`src/rtl/seg_pkg.sv`:
```
// Shared types and constants for the 4-digit 7-segment scan controller.
package seg_pkg;

    localparam int unsigned DIGIT_W    = 4;
    localparam int unsigned SEG_W      = 7;
    localparam int unsigned AN_W       = 4;

    // Slot order: SLOT0 shows the thousands digit on an[3], SLOT3 the units on an[0]
    typedef enum logic [1:0] {
        SLOT0 = 2'd0,
        SLOT1 = 2'd1,
        SLOT2 = 2'd2,
        SLOT3 = 2'd3
    } slot_e;

    // Active-low cathode patterns, bit order {g,f,e,d,c,b,a}
    localparam logic [SEG_W-1:0] SEG_BLANK = 7'b1111111;
    localparam logic [SEG_W-1:0] SEG_DASH  = 7'b0111111;
    localparam logic [AN_W-1:0]  AN_OFF    = 4'b1111;

    // Digit pattern table, element n holds the pattern for decimal n
    localparam logic [9:0][SEG_W-1:0] SEG_TABLE = {
        7'b0010000,   // 9
        7'b0000000,   // 8
        7'b1111000,   // 7
        7'b0000010,   // 6
        7'b0010010,   // 5
        7'b0011001,   // 4
        7'b0110000,   // 3
        7'b0100100,   // 2
        7'b1111001,   // 1
        7'b1000000    // 0
    };

    // Coherent per-frame copy of the display inputs
    typedef struct packed {
        logic [DIGIT_W-1:0] d1;
        logic [DIGIT_W-1:0] d2;
        logic [DIGIT_W-1:0] d3;
        logic [DIGIT_W-1:0] d4;
        logic               blank_lz;
    } snapshot_t;

    // Active-low anode enable for a slot
    function automatic logic [AN_W-1:0] slot_anode(input slot_e s);
        logic [AN_W-1:0] a;
        case (s)
            SLOT0: a = 4'b0111;
            SLOT1: a = 4'b1011;
            SLOT2: a = 4'b1101;
            SLOT3: a = 4'b1110;
        endcase
        return a;
    endfunction

    // Scan order successor
    function automatic slot_e slot_next(input slot_e s);
        slot_e n;
        case (s)
            SLOT0: n = SLOT1;
            SLOT1: n = SLOT2;
            SLOT2: n = SLOT3;
            SLOT3: n = SLOT0;
        endcase
        return n;
    endfunction

endpackage

```
`src/rtl/seg7_decoder.sv`:
```
// BCD digit to active-low 7-segment pattern; non-BCD codes show a dash.
module seg7_decoder
    import seg_pkg::*;
(
    input  logic [DIGIT_W-1:0] digit,
    output logic [SEG_W-1:0]   seg_c
);

    // Table lookup for 0-9, dash for everything else
    always_comb begin
        seg_c = SEG_DASH;
        case (digit)
            4'd0: seg_c = SEG_TABLE[0];
            4'd1: seg_c = SEG_TABLE[1];
            4'd2: seg_c = SEG_TABLE[2];
            4'd3: seg_c = SEG_TABLE[3];
            4'd4: seg_c = SEG_TABLE[4];
            4'd5: seg_c = SEG_TABLE[5];
            4'd6: seg_c = SEG_TABLE[6];
            4'd7: seg_c = SEG_TABLE[7];
            4'd8: seg_c = SEG_TABLE[8];
            4'd9: seg_c = SEG_TABLE[9];
            default: seg_c = SEG_DASH;
        endcase
    end

endmodule

```
`src/rtl/seg_scan_controller.sv`:
```
// Time-multiplexes four BCD digits onto a shared 4-anode 7-segment display,
// taking a coherent snapshot of the digits once per frame.
module seg_scan_controller
    import seg_pkg::*;
#(
    parameter int unsigned REFRESH_DIV = 100000,
    parameter int unsigned CNT_W       = 17
)(
    input  logic               clk,
    input  logic               rst,
    input  logic [DIGIT_W-1:0] digit1,
    input  logic [DIGIT_W-1:0] digit2,
    input  logic [DIGIT_W-1:0] digit3,
    input  logic [DIGIT_W-1:0] digit4,
    input  logic               blank_lz,
    output logic [AN_W-1:0]    an,
    output logic [SEG_W-1:0]   seg,
    output logic               frame_tick
);

    localparam logic [CNT_W-1:0] CNT_LAST = CNT_W'(REFRESH_DIV - 1);

    logic [CNT_W-1:0] cnt_q, cnt_d;
    slot_e            slot_q, slot_d;
    logic             run_q, run_d;
    snapshot_t        shadow_q, shadow_d;
    logic [AN_W-1:0]  an_q, an_d;
    logic [SEG_W-1:0] seg_q, seg_d;
    logic             frame_tick_q, frame_tick_d;

    logic               tick_c;
    logic               enter0_c;
    logic               blank_c;
    logic [DIGIT_W-1:0] sel_digit_c;
    logic [SEG_W-1:0]   dec_seg_c;
    snapshot_t          live_c;

    assign tick_c = (cnt_q == CNT_LAST);

    // Prescaler: 0..REFRESH_DIV-1, wrapping on tick
    always_comb begin
        cnt_d = cnt_q + CNT_W'(1);
        if (tick_c) begin
            cnt_d = '0;
        end
    end

    // Slot sequencer; the first tick after reset enters SLOT0 instead of advancing
    always_comb begin
        slot_d = slot_q;
        run_d  = run_q;
        if (tick_c) begin
            run_d  = 1'b1;
            slot_d = run_q ? slot_next(slot_q) : SLOT0;
        end
    end

    assign enter0_c = tick_c && (slot_d == SLOT0);

    // Snapshot capture on frame entry; shadow_d is also the view used for this update
    always_comb begin
        live_c   = '{d1: digit1, d2: digit2, d3: digit3, d4: digit4, blank_lz: blank_lz};
        shadow_d = shadow_q;
        if (enter0_c) begin
            shadow_d = live_c;
        end
    end

    // Digit select and leading-zero suppression for the slot being entered
    always_comb begin
        sel_digit_c = shadow_d.d4;
        blank_c     = 1'b0;
        case (slot_d)
            SLOT0: begin
                sel_digit_c = shadow_d.d1;
                blank_c     = shadow_d.blank_lz && (shadow_d.d1 == 4'd0);
            end
            SLOT1: begin
                sel_digit_c = shadow_d.d2;
                blank_c     = shadow_d.blank_lz && (shadow_d.d1 == 4'd0)
                              && (shadow_d.d2 == 4'd0);
            end
            SLOT2: begin
                sel_digit_c = shadow_d.d3;
                blank_c     = shadow_d.blank_lz && (shadow_d.d1 == 4'd0)
                              && (shadow_d.d2 == 4'd0) && (shadow_d.d3 == 4'd0);
            end
            SLOT3: begin
                sel_digit_c = shadow_d.d4;
                blank_c     = 1'b0;
            end
        endcase
    end

    seg7_decoder u_dec (
        .digit (sel_digit_c),
        .seg_c (dec_seg_c)
    );

    // Output update only on tick; frame_tick marks the SLOT0 update
    always_comb begin
        an_d         = an_q;
        seg_d        = seg_q;
        frame_tick_d = 1'b0;
        if (tick_c) begin
            frame_tick_d = enter0_c;
            if (blank_c) begin
                an_d  = AN_OFF;
                seg_d = SEG_BLANK;
            end else begin
                an_d  = slot_anode(slot_d);
                seg_d = dec_seg_c;
            end
        end
    end

    // State and output registers with synchronous reset
    always_ff @(posedge clk) begin
        if (rst) begin
            cnt_q        <= '0;
            slot_q       <= SLOT0;
            run_q        <= 1'b0;
            shadow_q     <= '0;
            an_q         <= AN_OFF;
            seg_q        <= SEG_BLANK;
            frame_tick_q <= 1'b0;
        end else begin
            cnt_q        <= cnt_d;
            slot_q       <= slot_d;
            run_q        <= run_d;
            shadow_q     <= shadow_d;
            an_q         <= an_d;
            seg_q        <= seg_d;
            frame_tick_q <= frame_tick_d;
        end
    end

    assign an         = an_q;
    assign seg        = seg_q;
    assign frame_tick = frame_tick_q;

endmodule

```
`config.mk`:
```
export PLATFORM = asap7
export DESIGN_NAME = seg_scan_controller
export DESIGN_NICKNAME = d
export VERILOG_FILES = /design/src/rtl/seg_pkg.sv /design/src/rtl/seg7_decoder.sv /design/src/rtl/seg_scan_controller.sv
export SDC_FILE = /design/constraint.sdc
export NUM_CORES = 1
export LEC_CHECK = 0
export BUFFER_PORTS_ARGS = -buffer_cell BUFx4_ASAP7_75t_R
export CAP_MARGIN = 40
export CELL_PAD_IN_SITES_DETAIL_PLACEMENT = 2
export CELL_PAD_IN_SITES_GLOBAL_PLACEMENT = 2
export CORE_MARGIN = 1.2
export CORE_UTILIZATION = 42
export CORNER = BC
export DETAILED_ROUTE_END_ITERATION = 16
export PLACE_DENSITY = 0.85
export SYNTH_ARGS = -nofsm -noshare
export SYNTH_HDL_FRONTEND = slang
export SYNTH_HIERARCHICAL = 1
export SYNTH_MINIMUM_KEEP_SIZE = 0
export SYNTH_SLANG_ARGS = --single-unit
```
`constraint.sdc`:
```
# times in ps, capacitances in fF
create_clock -name clk -period 1090 [get_ports clk]
set_input_delay 109 -clock clk [delete_from_list [all_inputs] [get_ports clk]]
set_output_delay 109 -clock clk [all_outputs]
set_load 0.5 [all_outputs]
```
* Word-level counts from Yosys, hierarchy flattened
Memories as Yosys holds them, arrays and structs flattened.
Index checks and enable logic that the tools add are counted.
** Storage, ports and cells
- Bits in registers :: 49
- Memory bits (read-only) :: 112
- Bits of input ports :: 19
- Output and inout port bits :: 12
- Logic and storage cells :: 41
- Memories kept :: 1
** Memories
- (no name shown) :: words 16, width 7, read ports 1, clocked after Yosys merged registers in 0, wr ports 0, line seg7_decoder.sv:12 : case (digit)
** Cells by class
- Add/sub/neg operators :: 1
- Eq/ne operators :: 7
- Multiplexer cells :: 9
- Bitwise gates (word level) :: 1
- Reductions and logical operators :: 11
** Operators by type and width (number)
- $pmux 4 s4 :: 2
- $add 17x1->17 const B :: 1
- $eq 17x17->1 const B :: 1
- $mux 17 :: 1
- $logic_not 4->1 :: 3
- $eq 2x2->1 const B :: 4
- $pmux 2 s4 :: 1
- $mux 7 :: 1
- $eq 2x1->1 const B :: 2
- $logic_and 1x1->1 :: 4
- $logic_not 2->1 :: 2
- $mux 2 :: 2
- $mux 4 :: 1
- $pmux 1 s4 :: 1
- $reduce_or 2->1 :: 2
- $not 1->1 :: 1

* Logic depth before layout (Yosys ltp)
Gate-level depths: netlist (run 1).
- Word-level depth :: 13
- Gate-level depth with buffers :: 17
- Depth with buffers taken out :: 14

* Hierarchy
Netlist (run 1), hierarchy kept.
** By module, submodules not included
- seg_scan_controller :: instances 1, cells an instance 292, area an instance 37.646 um^2, sequential area each 14.288 um^2
- seg7_decoder :: instances 1, cells an instance 26, area an instance 2.712 um^2, sequential area each 0.000 um^2

* Worst setup path after synthesis (run 1)
Ideal clock, no wire load.
- Path type :: register -> register
- Start :: reg cnt_q[0]
- End :: reg seg_q[3] (netlist: seg[3])
- Setup time :: 10.1 ps
- Arrival time :: 407.8 ps
- Required time :: 1079.9 ps
- Setup slack :: 672.1 ps
- Cell stages (with the launch flop) :: 18
- Path buffers :: 3
- Clock period less this slack :: 417.9 ps
- Cells stage by stage :: DFFHQNx1 > OR5x2 > OR5x1 > BUFx6f > NOR3x2 > AOI211x1 > BUFx3 > AO21x1 > OA211x2 > AO21x2 > BUFx6f > OR2x6 > AND2x4 > OR4x2 > OR2x2 > OR2x2 > AO21x1 > OA211x2
** Between the ends
- Elaborated cells on any way between the ends :: 18
- Those cells by class :: eq/ne (4); mux (5); reduce/logical (8); memory (1)
** RTL lines
- from (decl) :: line seg_scan_controller.sv:23 : logic [CNT_W-1:0] cnt_q, cnt_d;
- from (signal assigned) :: line seg_scan_controller.sv:128 : cnt_q <= cnt_d;
- $eq 17x17->1 * :: line seg_scan_controller.sv:38 : assign tick_c = (cnt_q == CNT_LAST);
- $mux 2 :: line seg_scan_controller.sv:52 : if (tick_c) begin
- $logic_not 2->1 :: line seg_scan_controller.sv:58, seg_scan_controller.sv:73
- $logic_and 1x1->1 :: line seg_scan_controller.sv:58 : assign enter0_c = tick_c && (slot_d == SLOT0);
- $mux 17 :: line seg_scan_controller.sv:64 : if (enter0_c) begin
- $pmux 4 s4 * :: line seg_scan_controller.sv:73 : case (slot_d)
- named net sel_digit_c[2] :: line seg_scan_controller.sv:34 : logic [DIGIT_W-1:0] sel_digit_c;
- $mem_v2 16x7 *
- named net dec_seg_c[3] :: line seg_scan_controller.sv:35 : logic [SEG_W-1:0] dec_seg_c;
- $mux 7 * :: line seg_scan_controller.sv:107 : if (blank_c) begin
- to (signal assigned) :: line seg_scan_controller.sv:133 : seg_q <= seg_d;
- to (decl) :: line seg_scan_controller.sv:28 : logic [SEG_W-1:0] seg_q, seg_d;
Mark *: on every way through the listed nets, which the timed path passes. The rest lies on a longest branch.
A chain may end at the register's enable or synchronous reset.

* Worst setup path in the final report (run 1)
Same ends and word-level chain as after synthesis.

==> summary.txt, run 1 <==
Run status
  • Outcome: completed

Timing
  • Fin. max-slew vios: 0
  • Fin crit period: 485 ps
  • Slew @ Worst Pin: 148 ps
  • Max_slew headroom: 53.7%
  • Fmax: 2060 MHz
  • Final setup vio count: 0
  • Final hold violation count: 0
  • Final Cycle Share: 44.5%
  • Clock Skews: 4.51 ps
  • Sum of negative setup slack: 0 ps
  • RSZ-0062 raised after global routing: false

Yosys
  • Yosys cell types: 39
  • Register area share after synthesis: 35.4%
  • Cells after Synth: 318
  • Asr flop ratio synth: 0%
  • Seq cells post-synth: 49
  • Yosys Warn Count: 33
  • Yosys top cell area share: 35.4%
  • Synth Flop Type: DFFHQNx1
  • Post-synthesis cell type with the largest combined area: DFFHQNx1
  • Top post-synthesis cells by area: DFFHQNx1 35%, OA211x2 7.2%, NAND2x1 6.1%, AND3x1 5.4%, OR2x2 4.6%
  • Synth Cell Area: 40.4 sq um
  • Syn avg cell area: 0.127 sq um
  • Syn Nets: 337

Global route
  • Pin count of the biggest net entering global routing: 28
  • Tot GR Track Use: 6.86%
  • Total grt overflow: 0
  • Vias in the first global route: 2891
  • First-pass GRT wire length: 1360 um

Critical path
  • FF-to-FF Start: cnt_q[0]
  • R2R setup slack: 605 ps
  • Register-to-Register Path Depth: 14
  • CP Data Required Time: 1130 ps
  • Maximum fanout along the worst path: 20
  • FF-to-FF End: seg[3]
  • Crit path DAT: 525 ps
  • Critical Path Start: cnt_q[0]
  • Crit. End Element: flop
  • Startpoint types: flop
  • WS Path Type: flop to flop

Cells and area
  • # diodes: 0
  • Multi-input logic area: 23.2 sq um
  • Final Net Count: 360
  • Area growth syn-to-layout: 10.6%
  • Fraction of layout cells with a size suffix above 1: 40.0%
  • Commonest cells after routing, fill and taps aside: 49 x DFFHQNx1, 32 x INVx1, 30 x BUFx4
  • Finished Layout Cells: 410
  • Final Cell Area: 44.6 sq um
  • Commonest non-fill, non-tap cell in the layout: DFFHQNx1
  • Reg area: 14.3 sq um
  • Fillcell total: 611

Hold path
  • Worst Hold End: shadow_q[4]
  • Hold Startpoint: shadow_q[4]
  • Hold Path Stages: 2
  • Hold Path Class: flop to flop

Floorplan
  • Total core area: 91.9 sq um
  • Initial Util: 43.9%
  • Die W: 12.2 um
  • Top Ports: 31
  • Die area: 149 sq um
  • Die Height: 12.2 um
  • Row count: 35

Drt
  • Wire per inst: 2.01 um
  • # DRC: 0
  • Iter 0 DRT Violations: 43
  • Vias: 2835
  • Pre-antenna DRT Iters: 3
  • Vias per cell: 6.91
  • Routed Antenna Nets: 0
  • Drt total wl: 823 um

CTS
  • Clk Latency, worst-skew pair: 42 ps
  • Worst-path clk slew: 32 ps
  • Post-cts resize count: 0
  • # clock sinks: 49
  • Clock tree buffer depth: 2
  • Post-CTS Hold Buffers: 0
  • CTS Buf Count: 5
  • Post-CTS Setup Inserts: 0
  • H-tree levels: 2
  • TritonCTS clock tree: done
  • Root Buffer: BUFx2

Power and ir drop
  • P per Cell Area: 2390 nW/um^2
  • Static Leak: 31.7 nW
  • Peak supply drop: 0.568 mV

Place
  • Area after DPL: 44.0 sq um
  • GPL Wtd Cong: 0.546
  • Detailed Place HPWL: 633 um
  • Count of input and output buffers: 30
  • DP Cell Count: 404

Flow run
  • Max_cap viols: 0
## final cells by class
| type | count | share of cell area, % |
|---|---|---|
| tap | 70 | 4.58 |
| multi-input combinational | 223 | 52.1 |
| sequential | 49 | 32.0 |
| inverter | 32 | 3.14 |
| timing repair buffer | 30 | 6.86 |
| clock buffer | 6 | 1.34 |
## kinds of logic after synthesis
group / count (synthesis) / share of synthesized area, %
AOI/OAI and AO/OA: 76 / 22.0
buffers and inverters: 46 / 7.04
xor gates and xnor gates: 5 / 2.02
and+or+nand+nor: 142 / 33.6
DFF: 49 / 35.4
## per-stage QoR
stage / hold slack, ps / util (%) / setup slack, ps / power, mW
floorplan: 43.9 / - / 672 / 0.0730
global placement: 45.7 / 47.9 / 614 / 0.0759
detailed placement: 46.0 / 47.9 / 608 / 0.0760
CTS: 47.9 / 48.6 / 609 / 0.107
global route: 50.1 / 48.6 / 595 / 0.109
finish: 47.4 / 48.6 / 605 / 0.107
## state kept, by name, indices dropped and copies added (netlist names)
name,flops
slot_q,2
shadow_q,17
cnt_q,17
frame_tick,1
run_q,1
seg,7
an,4
## worst max-delay path by stage
stage | slack [ps] | depth (start not counted) | end
4_1_cts | 609 | 14 | seg[3]
2_1_floorplan | 672 | 17 | seg[3]
5_1_grt | 595 | 14 | seg[3]
3_5_place_dp | 608 | 14 | seg[3]
3_3_place_gp | 614 | 14 | seg[3]
6_report | 605 | 14 | seg[3]
## power breakdown
part	leakage [nW]	total (mW)	switching (mW)	internal, mW
clock	0.446	0.0336	0.0210	0.0125
sequential	7.62	0.0682	0.000470	0.0677
combinational	23.6	0.00506	0.00222	0.00281
## cells in the mapped netlist, drive strengths merged, types with 6 or more instances
master and n:
OR4 14, NAND2 28, AND4 6, OR2 22
AND2 14, AO21 18, INV 32, NOR2 10
OR3 17, BUF 14, OA211 25, AND3 25
DFFHQN 49, OA21 12
## per-layer routing
metal  global-route usage (%)  wire [um]
M6                          0          0
M5                       1.29         12
M2                       16.3        378
M3                       13.8        392
M4                       1.81         39
M7                          0          0
## critical path, stage by stage, from the launching register on
cell      delay (ps)
DFFHQNx1          53
OR5x2             48
OR5x1             56
OR4x1             75
OR2x2             34
AO21x1            15
OA211x2           25
AO21x2            29
OR2x6             24
AND2x4            14
OR4x2             30
OR2x2             17
OR2x2             16
AO21x1            15
OA211x2           25
No activity file was read; power rests on OpenSTA's default activity.
==> run 2: changes to the inputs <==
--- a/config.mk
+++ b/config.mk
@@ -10,10 +10,10 @@
 export CELL_PAD_IN_SITES_DETAIL_PLACEMENT = 2
 export CELL_PAD_IN_SITES_GLOBAL_PLACEMENT = 2
 export CORE_MARGIN = 1.2
-export CORE_UTILIZATION = 42
+export CORE_UTILIZATION = 35
 export CORNER = BC
 export DETAILED_ROUTE_END_ITERATION = 16
-export PLACE_DENSITY = 0.85
+export PLACE_DENSITY = 0.75
 export SYNTH_ARGS = -nofsm -noshare
 export SYNTH_HDL_FRONTEND = slang
 export SYNTH_HIERARCHICAL = 1
==> constraint.sdc (replaced) <==
# times in ps, capacitances in fF
create_clock -name clk -period 430 [get_ports clk]
set_input_delay 43 -clock clk [delete_from_list [all_inputs] [get_ports clk]]
set_output_delay 43 -clock clk [all_outputs]
set_load 0.5 [all_outputs]
==> run 2 against run 1 <==
Effect of this change:
- flip-flop and latch count stayed put
- routed wire length rose by 5.3%
- clock skew decreased by 1.8 ps
- register-to-register slack worse by 580 ps
- combinational power rose to 2.7 times the previous value
- power rose to 2.6 times the previous value
- critical path type unchanged
- critical endpoint unchanged
- largest cell class unchanged
- largest power group unchanged
- highest routed layer unchanged
==> summary.txt, run 2 (synthesis results as in run 1) <==
Run status
  • Outcome: completed

CTS
  • TritonCTS clock tree: done
  • CTS Buf Count: 5
  • Root Buffer: BUFx4
  • # clock sinks: 49
  • Clock tree buffer depth: 2
  • Post-CTS Setup Inserts: 0
  • H-tree levels: 2
  • Clk Latency, worst-skew pair: 44 ps
  • Post-cts resize count: 0
  • Post-CTS Hold Buffers: 0
  • Worst-path clk slew: 22 ps

Drt
  • # DRC: 0
  • Routed length on M4: 49 um
  • Vias per cell: 6.68
  • Pre-antenna DRT Iters: 3
  • Wl on M2: 401 um
  • Iter 0 DRT Violations: 59
  • M3 WL post-DR: 404 um
  • Routed Antenna Nets: 0
  • Drt total wl: 867 um
  • Wire per inst: 2.01 um
  • Vias: 2878

Power and ir drop
  • Share of total power in the clock network: 34.0%
  • P_sw: 0.0647 mW
  • Sequential share of power: 61.2%
  • P per Cell Area: 6120 nW/um^2
  • Net Sw Frac: 23.0%
  • Peak supply drop: 1.76 mV
  • Pwr Total: 0.282 mW
  • Internal Pwr Total: 0.217 mW
  • Static Leak: 33.3 nW
  • Combinational group share of total power: 4.8%

Hold path
  • Hold Path Class: input port to flop

Timing
  • Max_slew headroom: 57.3%
  • Final Cycle Share: 93.5%
  • Final hold violation count: 0
  • Clock Skews: 2.74 ps
  • Final setup vio count: 0
  • Fin crit period: 402 ps
  • Slew @ Worst Pin: 137 ps
  • Fmax: 2490 MHz
  • Fin. max-slew vios: 0
  • Sum of negative setup slack: 0 ps
  • RSZ-0062 raised after global routing: false

Global route
  • First-pass GRT wire length: 1440 um
  • Pin count of the biggest net entering global routing: 28
  • Vias in the first global route: 2864
  • Tot GR Track Use: 6.22%
  • Total grt overflow: 0

Floorplan
  • Die W: 13.1 um
  • Initial Util: 35.8%
  • Top Ports: 31
  • Row count: 39
  • Die Height: 13.1 um
  • Die area: 173 sq um
  • Total core area: 113 sq um

Critical path
  • Crit path DAT: 447 ps
  • Cell Chain, Critical Path: OR5x2 -> OR5x1 -> BUFx3 -> OA31x2 -> AO211x2 -> OA22x2 -> OA211x2 -> AO21x1 -> OR2x6 -> AND2x4 -> OR4x2 -> OR2x2 -> OR2x2 -> AO21x1 -> OA211x2
  • CP max-delay cell: DFFHQNx1
  • Critical Path Max Stage Delay: 48 ps
  • Maximum fanout along the worst path: 10
  • Crit. End Element: flop
  • CP Data Required Time: 474 ps
  • Startpoint types: flop
  • WS Path Type: flop to flop

Cells and area
  • Commonest non-fill, non-tap cell in the layout: DFFHQNx1
  • # diodes: 0
  • Commonest cells after routing, fill and taps aside: 49 x DFFHQNx1, 35 x BUFx4, 32 x INVx1
  • Area growth syn-to-layout: 13.9%
  • Final Net Count: 371
  • Fraction of layout cells with a size suffix above 1: 42.2%
  • Final Cell Area: 46.0 sq um

Flow run
  • Max_cap viols: 0

Place
  • Detailed Place HPWL: 669 um
  • Area after DPL: 45.2 sq um
  • Count of input and output buffers: 30
  • GPL Wtd Cong: 0.547
==> run 2: per-layer routing <==
layer  up-vias  part of all wire, %  global-route usage, %
M1        1182                    -                      -
M6           0                    0                      0
M4          11                  5.7                   1.76
M3          93                   47                   12.0
M7           -                    0                      0
M5           0                  1.3                   1.18
M2        1592                   46                   15.2
==> run 2: path summary, 6_finish.rpt <==
check        startpoint           end  slack (ps)  cells past startpoint
max            cnt_q[1]        seg[3]          28                     15
min reg2reg       an[3]         an[3]          48                      2
max reg2reg    cnt_q[1]        seg[3]          28                     15
min                 rst  shadow_q[16]          22                      2
==> run 2: final cells by class <==
cell class / instances / area [sq um]
fillers: 693 / 66.6
multi-input cells: 223 / 23.2
flip-flops and latches: 49 / 14.3
repair buffers: 41 / 4.02
well taps: 78 / 2.27
inverters: 32 / 1.40
clock buffers: 7 / 0.700
clock inverters: 1 / 0.0729
==> run 2: power by group through the flow <==
stage                     combinational [mW]  sequential, mW  clock (mW)
after floorplan                      0.00551           0.180           0
after global placement                0.0136           0.179           0
after detailed placement              0.0136           0.179           0
after CTS                             0.0136           0.172      0.0982
after global routing                  0.0142           0.172       0.102
final                                 0.0135           0.172      0.0958
==> run 2: worst max-delay path, delay by kind of cell (launching register included) <==
| family | cells | cell delay, ps |
|---|---|---|
| simple gates | 7 | 175 |
| compound gates | 7 | 155 |
| flops | 1 | 48 |
| buf+inv | 1 | 21 |
==> run 2: metrics by stage <==
stage / hold WS, ps / setup WS [ps] / utilization [%] / std cells
2_1_floorplan: 43.9 / 12.1 / - / 318
3_3_place_gp: 46.9 / 28.2 / 40.2 / 423
3_5_place_dp: 46.6 / 23.7 / 40.2 / 423
4_1_cts: 20.8 / 28.8 / 40.8 / 431
5_1_grt: 20.2 / 20.7 / 40.8 / 431
6_report: 21.6 / 27.8 / 40.8 / 431
==> run 3: changes to the inputs <==
--- a/config.mk
+++ b/config.mk
@@ -6,14 +6,15 @@
 export NUM_CORES = 1
 export LEC_CHECK = 0
 export BUFFER_PORTS_ARGS = -buffer_cell BUFx4_ASAP7_75t_R
-export CAP_MARGIN = 40
+export CAP_MARGIN = 20
 export CELL_PAD_IN_SITES_DETAIL_PLACEMENT = 2
 export CELL_PAD_IN_SITES_GLOBAL_PLACEMENT = 2
 export CORE_MARGIN = 1.2
-export CORE_UTILIZATION = 35
+export CORE_UTILIZATION = 42
 export CORNER = BC
 export DETAILED_ROUTE_END_ITERATION = 16
-export PLACE_DENSITY = 0.75
+export MAX_ROUTING_LAYER = M5
+export PLACE_DENSITY = 0.85
 export SYNTH_ARGS = -nofsm -noshare
 export SYNTH_HDL_FRONTEND = slang
 export SYNTH_HIERARCHICAL = 1
==> constraint.sdc (replaced) <==
# times in ps, capacitances in fF
create_clock -name clk -period 490 [get_ports clk]
set_input_delay 49 -clock clk [delete_from_list [all_inputs] [get_ports clk]]
set_output_delay 49 -clock clk [all_outputs]
set_load 0.5 [all_outputs]
==> run 3 against run 2 <==
Effect of this change:
- count of clock-buffer cells in the layout grew 1
- die area shrank 14%
- global-route usage grew 2.9 points
- via count grew 0.28%
- first-iteration DRC count grew 15%
- non-clock buffer count shrank 6
- largest power group unchanged
==> summary.txt, run 3 (synthesis results as in run 1) <==
Critical path
  • Top cell by count, worst path: OR2x2
  • Startpoint types: flop
  • Levels on crit path: 14
  • FF-to-FF Start: cnt_q[0]
  • WS Path Type: flop to flop
  • Maximum fanout along the worst path: 10
  • R2R setup slack: 57 ps
  • Worst Setup EP: seg[3]
  • CP max-delay cell: DFFHQNx1
  • CP top delay family: simple AND/OR/NAND/NOR gates
  • CP Data Required Time: 533 ps
  • Cell Chain, Critical Path: OR5x2 -> OR5x1 -> OR4x1 -> OR2x2 -> AO21x1 -> OA211x2 -> AO21x2 -> OR2x6 -> AND2x4 -> OR4x2 -> OR2x2 -> OR2x2 -> AO21x1 -> OA211x2
  • Crit path DAT: 476 ps
  • FF-to-FF End: seg[3]
  • Critical Path Max Stage Delay: 54 ps
  • CP bufs+invs: 0
  • Critical Path Start: cnt_q[0]
  • Crit. End Element: flop
  • Register-to-Register Path Depth: 14

Timing
  • Sum of negative setup slack: 0 ps
  • Fin. max-slew vios: 0
  • Final setup vio count: 0
  • RSZ-0062 raised after global routing: false
  • Final Cycle Share: 88.4%
  • Fin crit period: 433 ps
  • Final hold violation count: 0
  • Worst Slack Setup Final: 56.8 ps
  • Max_slew headroom: 59.8%
  • Fmax: 2310 MHz
  • Slew @ Worst Pin: 129 ps
  • Clock Skews: 4.69 ps

Hold path
  • Hold Path Class: input port to flop

Place
  • Count of input and output buffers: 30
  • Worst slack at placement: 57.3 ps
  • GPL Wtd Cong: 0.600
  • Detailed Place HPWL: 644 um

CTS
  • Clock tree buffer depth: 2
  • Clk Latency, worst-skew pair: 43 ps
  • Root Buffer: BUFx2
  • H-tree levels: 2
  • CTS Buf Count: 5
  • Worst-path clk slew: 34 ps
  • TritonCTS clock tree: done
  • Post-CTS Setup Inserts: 0
  • Post-CTS Hold Buffers: 0
  • Post-cts resize count: 0
  • # clock sinks: 49

Floorplan
  • Initial Util: 43.9%
  • Row count: 35
  • Total core area: 91.9 sq um
  • Die Height: 12.2 um
  • Top Ports: 31
  • Die W: 12.2 um
  • Die area: 149 sq um

Cells and area
  • # diodes: 0
  • Area growth syn-to-layout: 12.5%
  • Final Net Count: 365
  • Reg area: 14.3 sq um
  • Fillcell total: 617
  • Fraction of layout cells with a size suffix above 1: 41.2%
  • Multi-input logic area: 23.2 sq um
  • Commonest non-fill, non-tap cell in the layout: DFFHQNx1
  • Commonest cells after routing, fill and taps aside: 49 x DFFHQNx1, 32 x INVx1, 30 x BUFx4

Power and ir drop
  • Static Leak: 32.8 nW
  • Peak supply drop: 1.74 mV
  • P per Cell Area: 5720 nW/um^2

Drt
  • Vias: 2886
  • Wire per inst: 2.04 um
  • # DRC: 0
  • Routed Antenna Nets: 0
  • Vias per cell: 6.92
  • Iter 0 DRT Violations: 68
  • Drt total wl: 851 um
  • Pre-antenna DRT Iters: 3

Global route
  • Vias in the first global route: 2855
  • First-pass GRT wire length: 1380 um
  • M3 Track Usage GR: 14.2%
  • GR peak layer: M2
  • Total grt overflow: 0
  • Tot GR Track Use: 9.15%
  • GR Util M2: 16.3%
  • Pin count of the biggest net entering global routing: 28
  • M4 GRT Util: 1.73%

Flow run
  • Max_cap viols: 0

Run status
  • Outcome: completed
## run 3: power breakdown
part | internal, mW | switching, mW | leakage [nW]
Clock | 0.0464 | 0.0505 | 0.761
Sequential | 0.151 | 0.00107 | 7.62
Combinational | 0.00626 | 0.00494 | 24.4
Total | 0.203 | 0.0565 | 32.8
## run 3: worst min-delay path by stage
| stage | end | startpoint | slack (ps) | cells after the start |
|---|---|---|---|---|
| final | shadow_q[16] | rst | 29 | 2 |
| after floorplan | cnt_q[13] | cnt_q[13] | 44 | 1 |
| after CTS | shadow_q[16] | rst | 27 | 2 |
| after global placement | shadow_q[4] | shadow_q[4] | 46 | 2 |
| after detailed placement | shadow_q[4] | shadow_q[4] | 46 | 2 |
| after global routing | shadow_q[2] | digit4[1] | 27 | 2 |
## run 3: routing by layer
| metal | wire length (um) | up-vias |
|---|---|---|
| M3 | 410 | 93 |
| M6 | 0 | 0 |
| M1 | - | 1170 |
| M7 | 0 | - |
| M2 | 384 | 1610 |
| M5 | 13 | 0 |
| M4 | 42 | 13 |
## run 3: area by class of cell
class                      instances  area share [%]
tap                               70            4.50
clock buffer                       8            2.09
sequential                        49            31.5
multi-input combinational        223            51.2
inverter                          32            3.08
timing repair buffer              35            7.71
## run 3: stage by stage
step	instances	util [%]	hold slack, ps	power [mW]	area [sq um]
finish	417	49.4	28.6	0.260	45.4
global placement	409	48.4	45.9	0.169	44.5
floorplan	318	-	43.9	0.162	40.4
detailed placement	409	48.4	46.1	0.169	44.5
CTS	417	49.4	26.7	0.261	45.4
global route	417	49.4	26.5	0.265	45.4
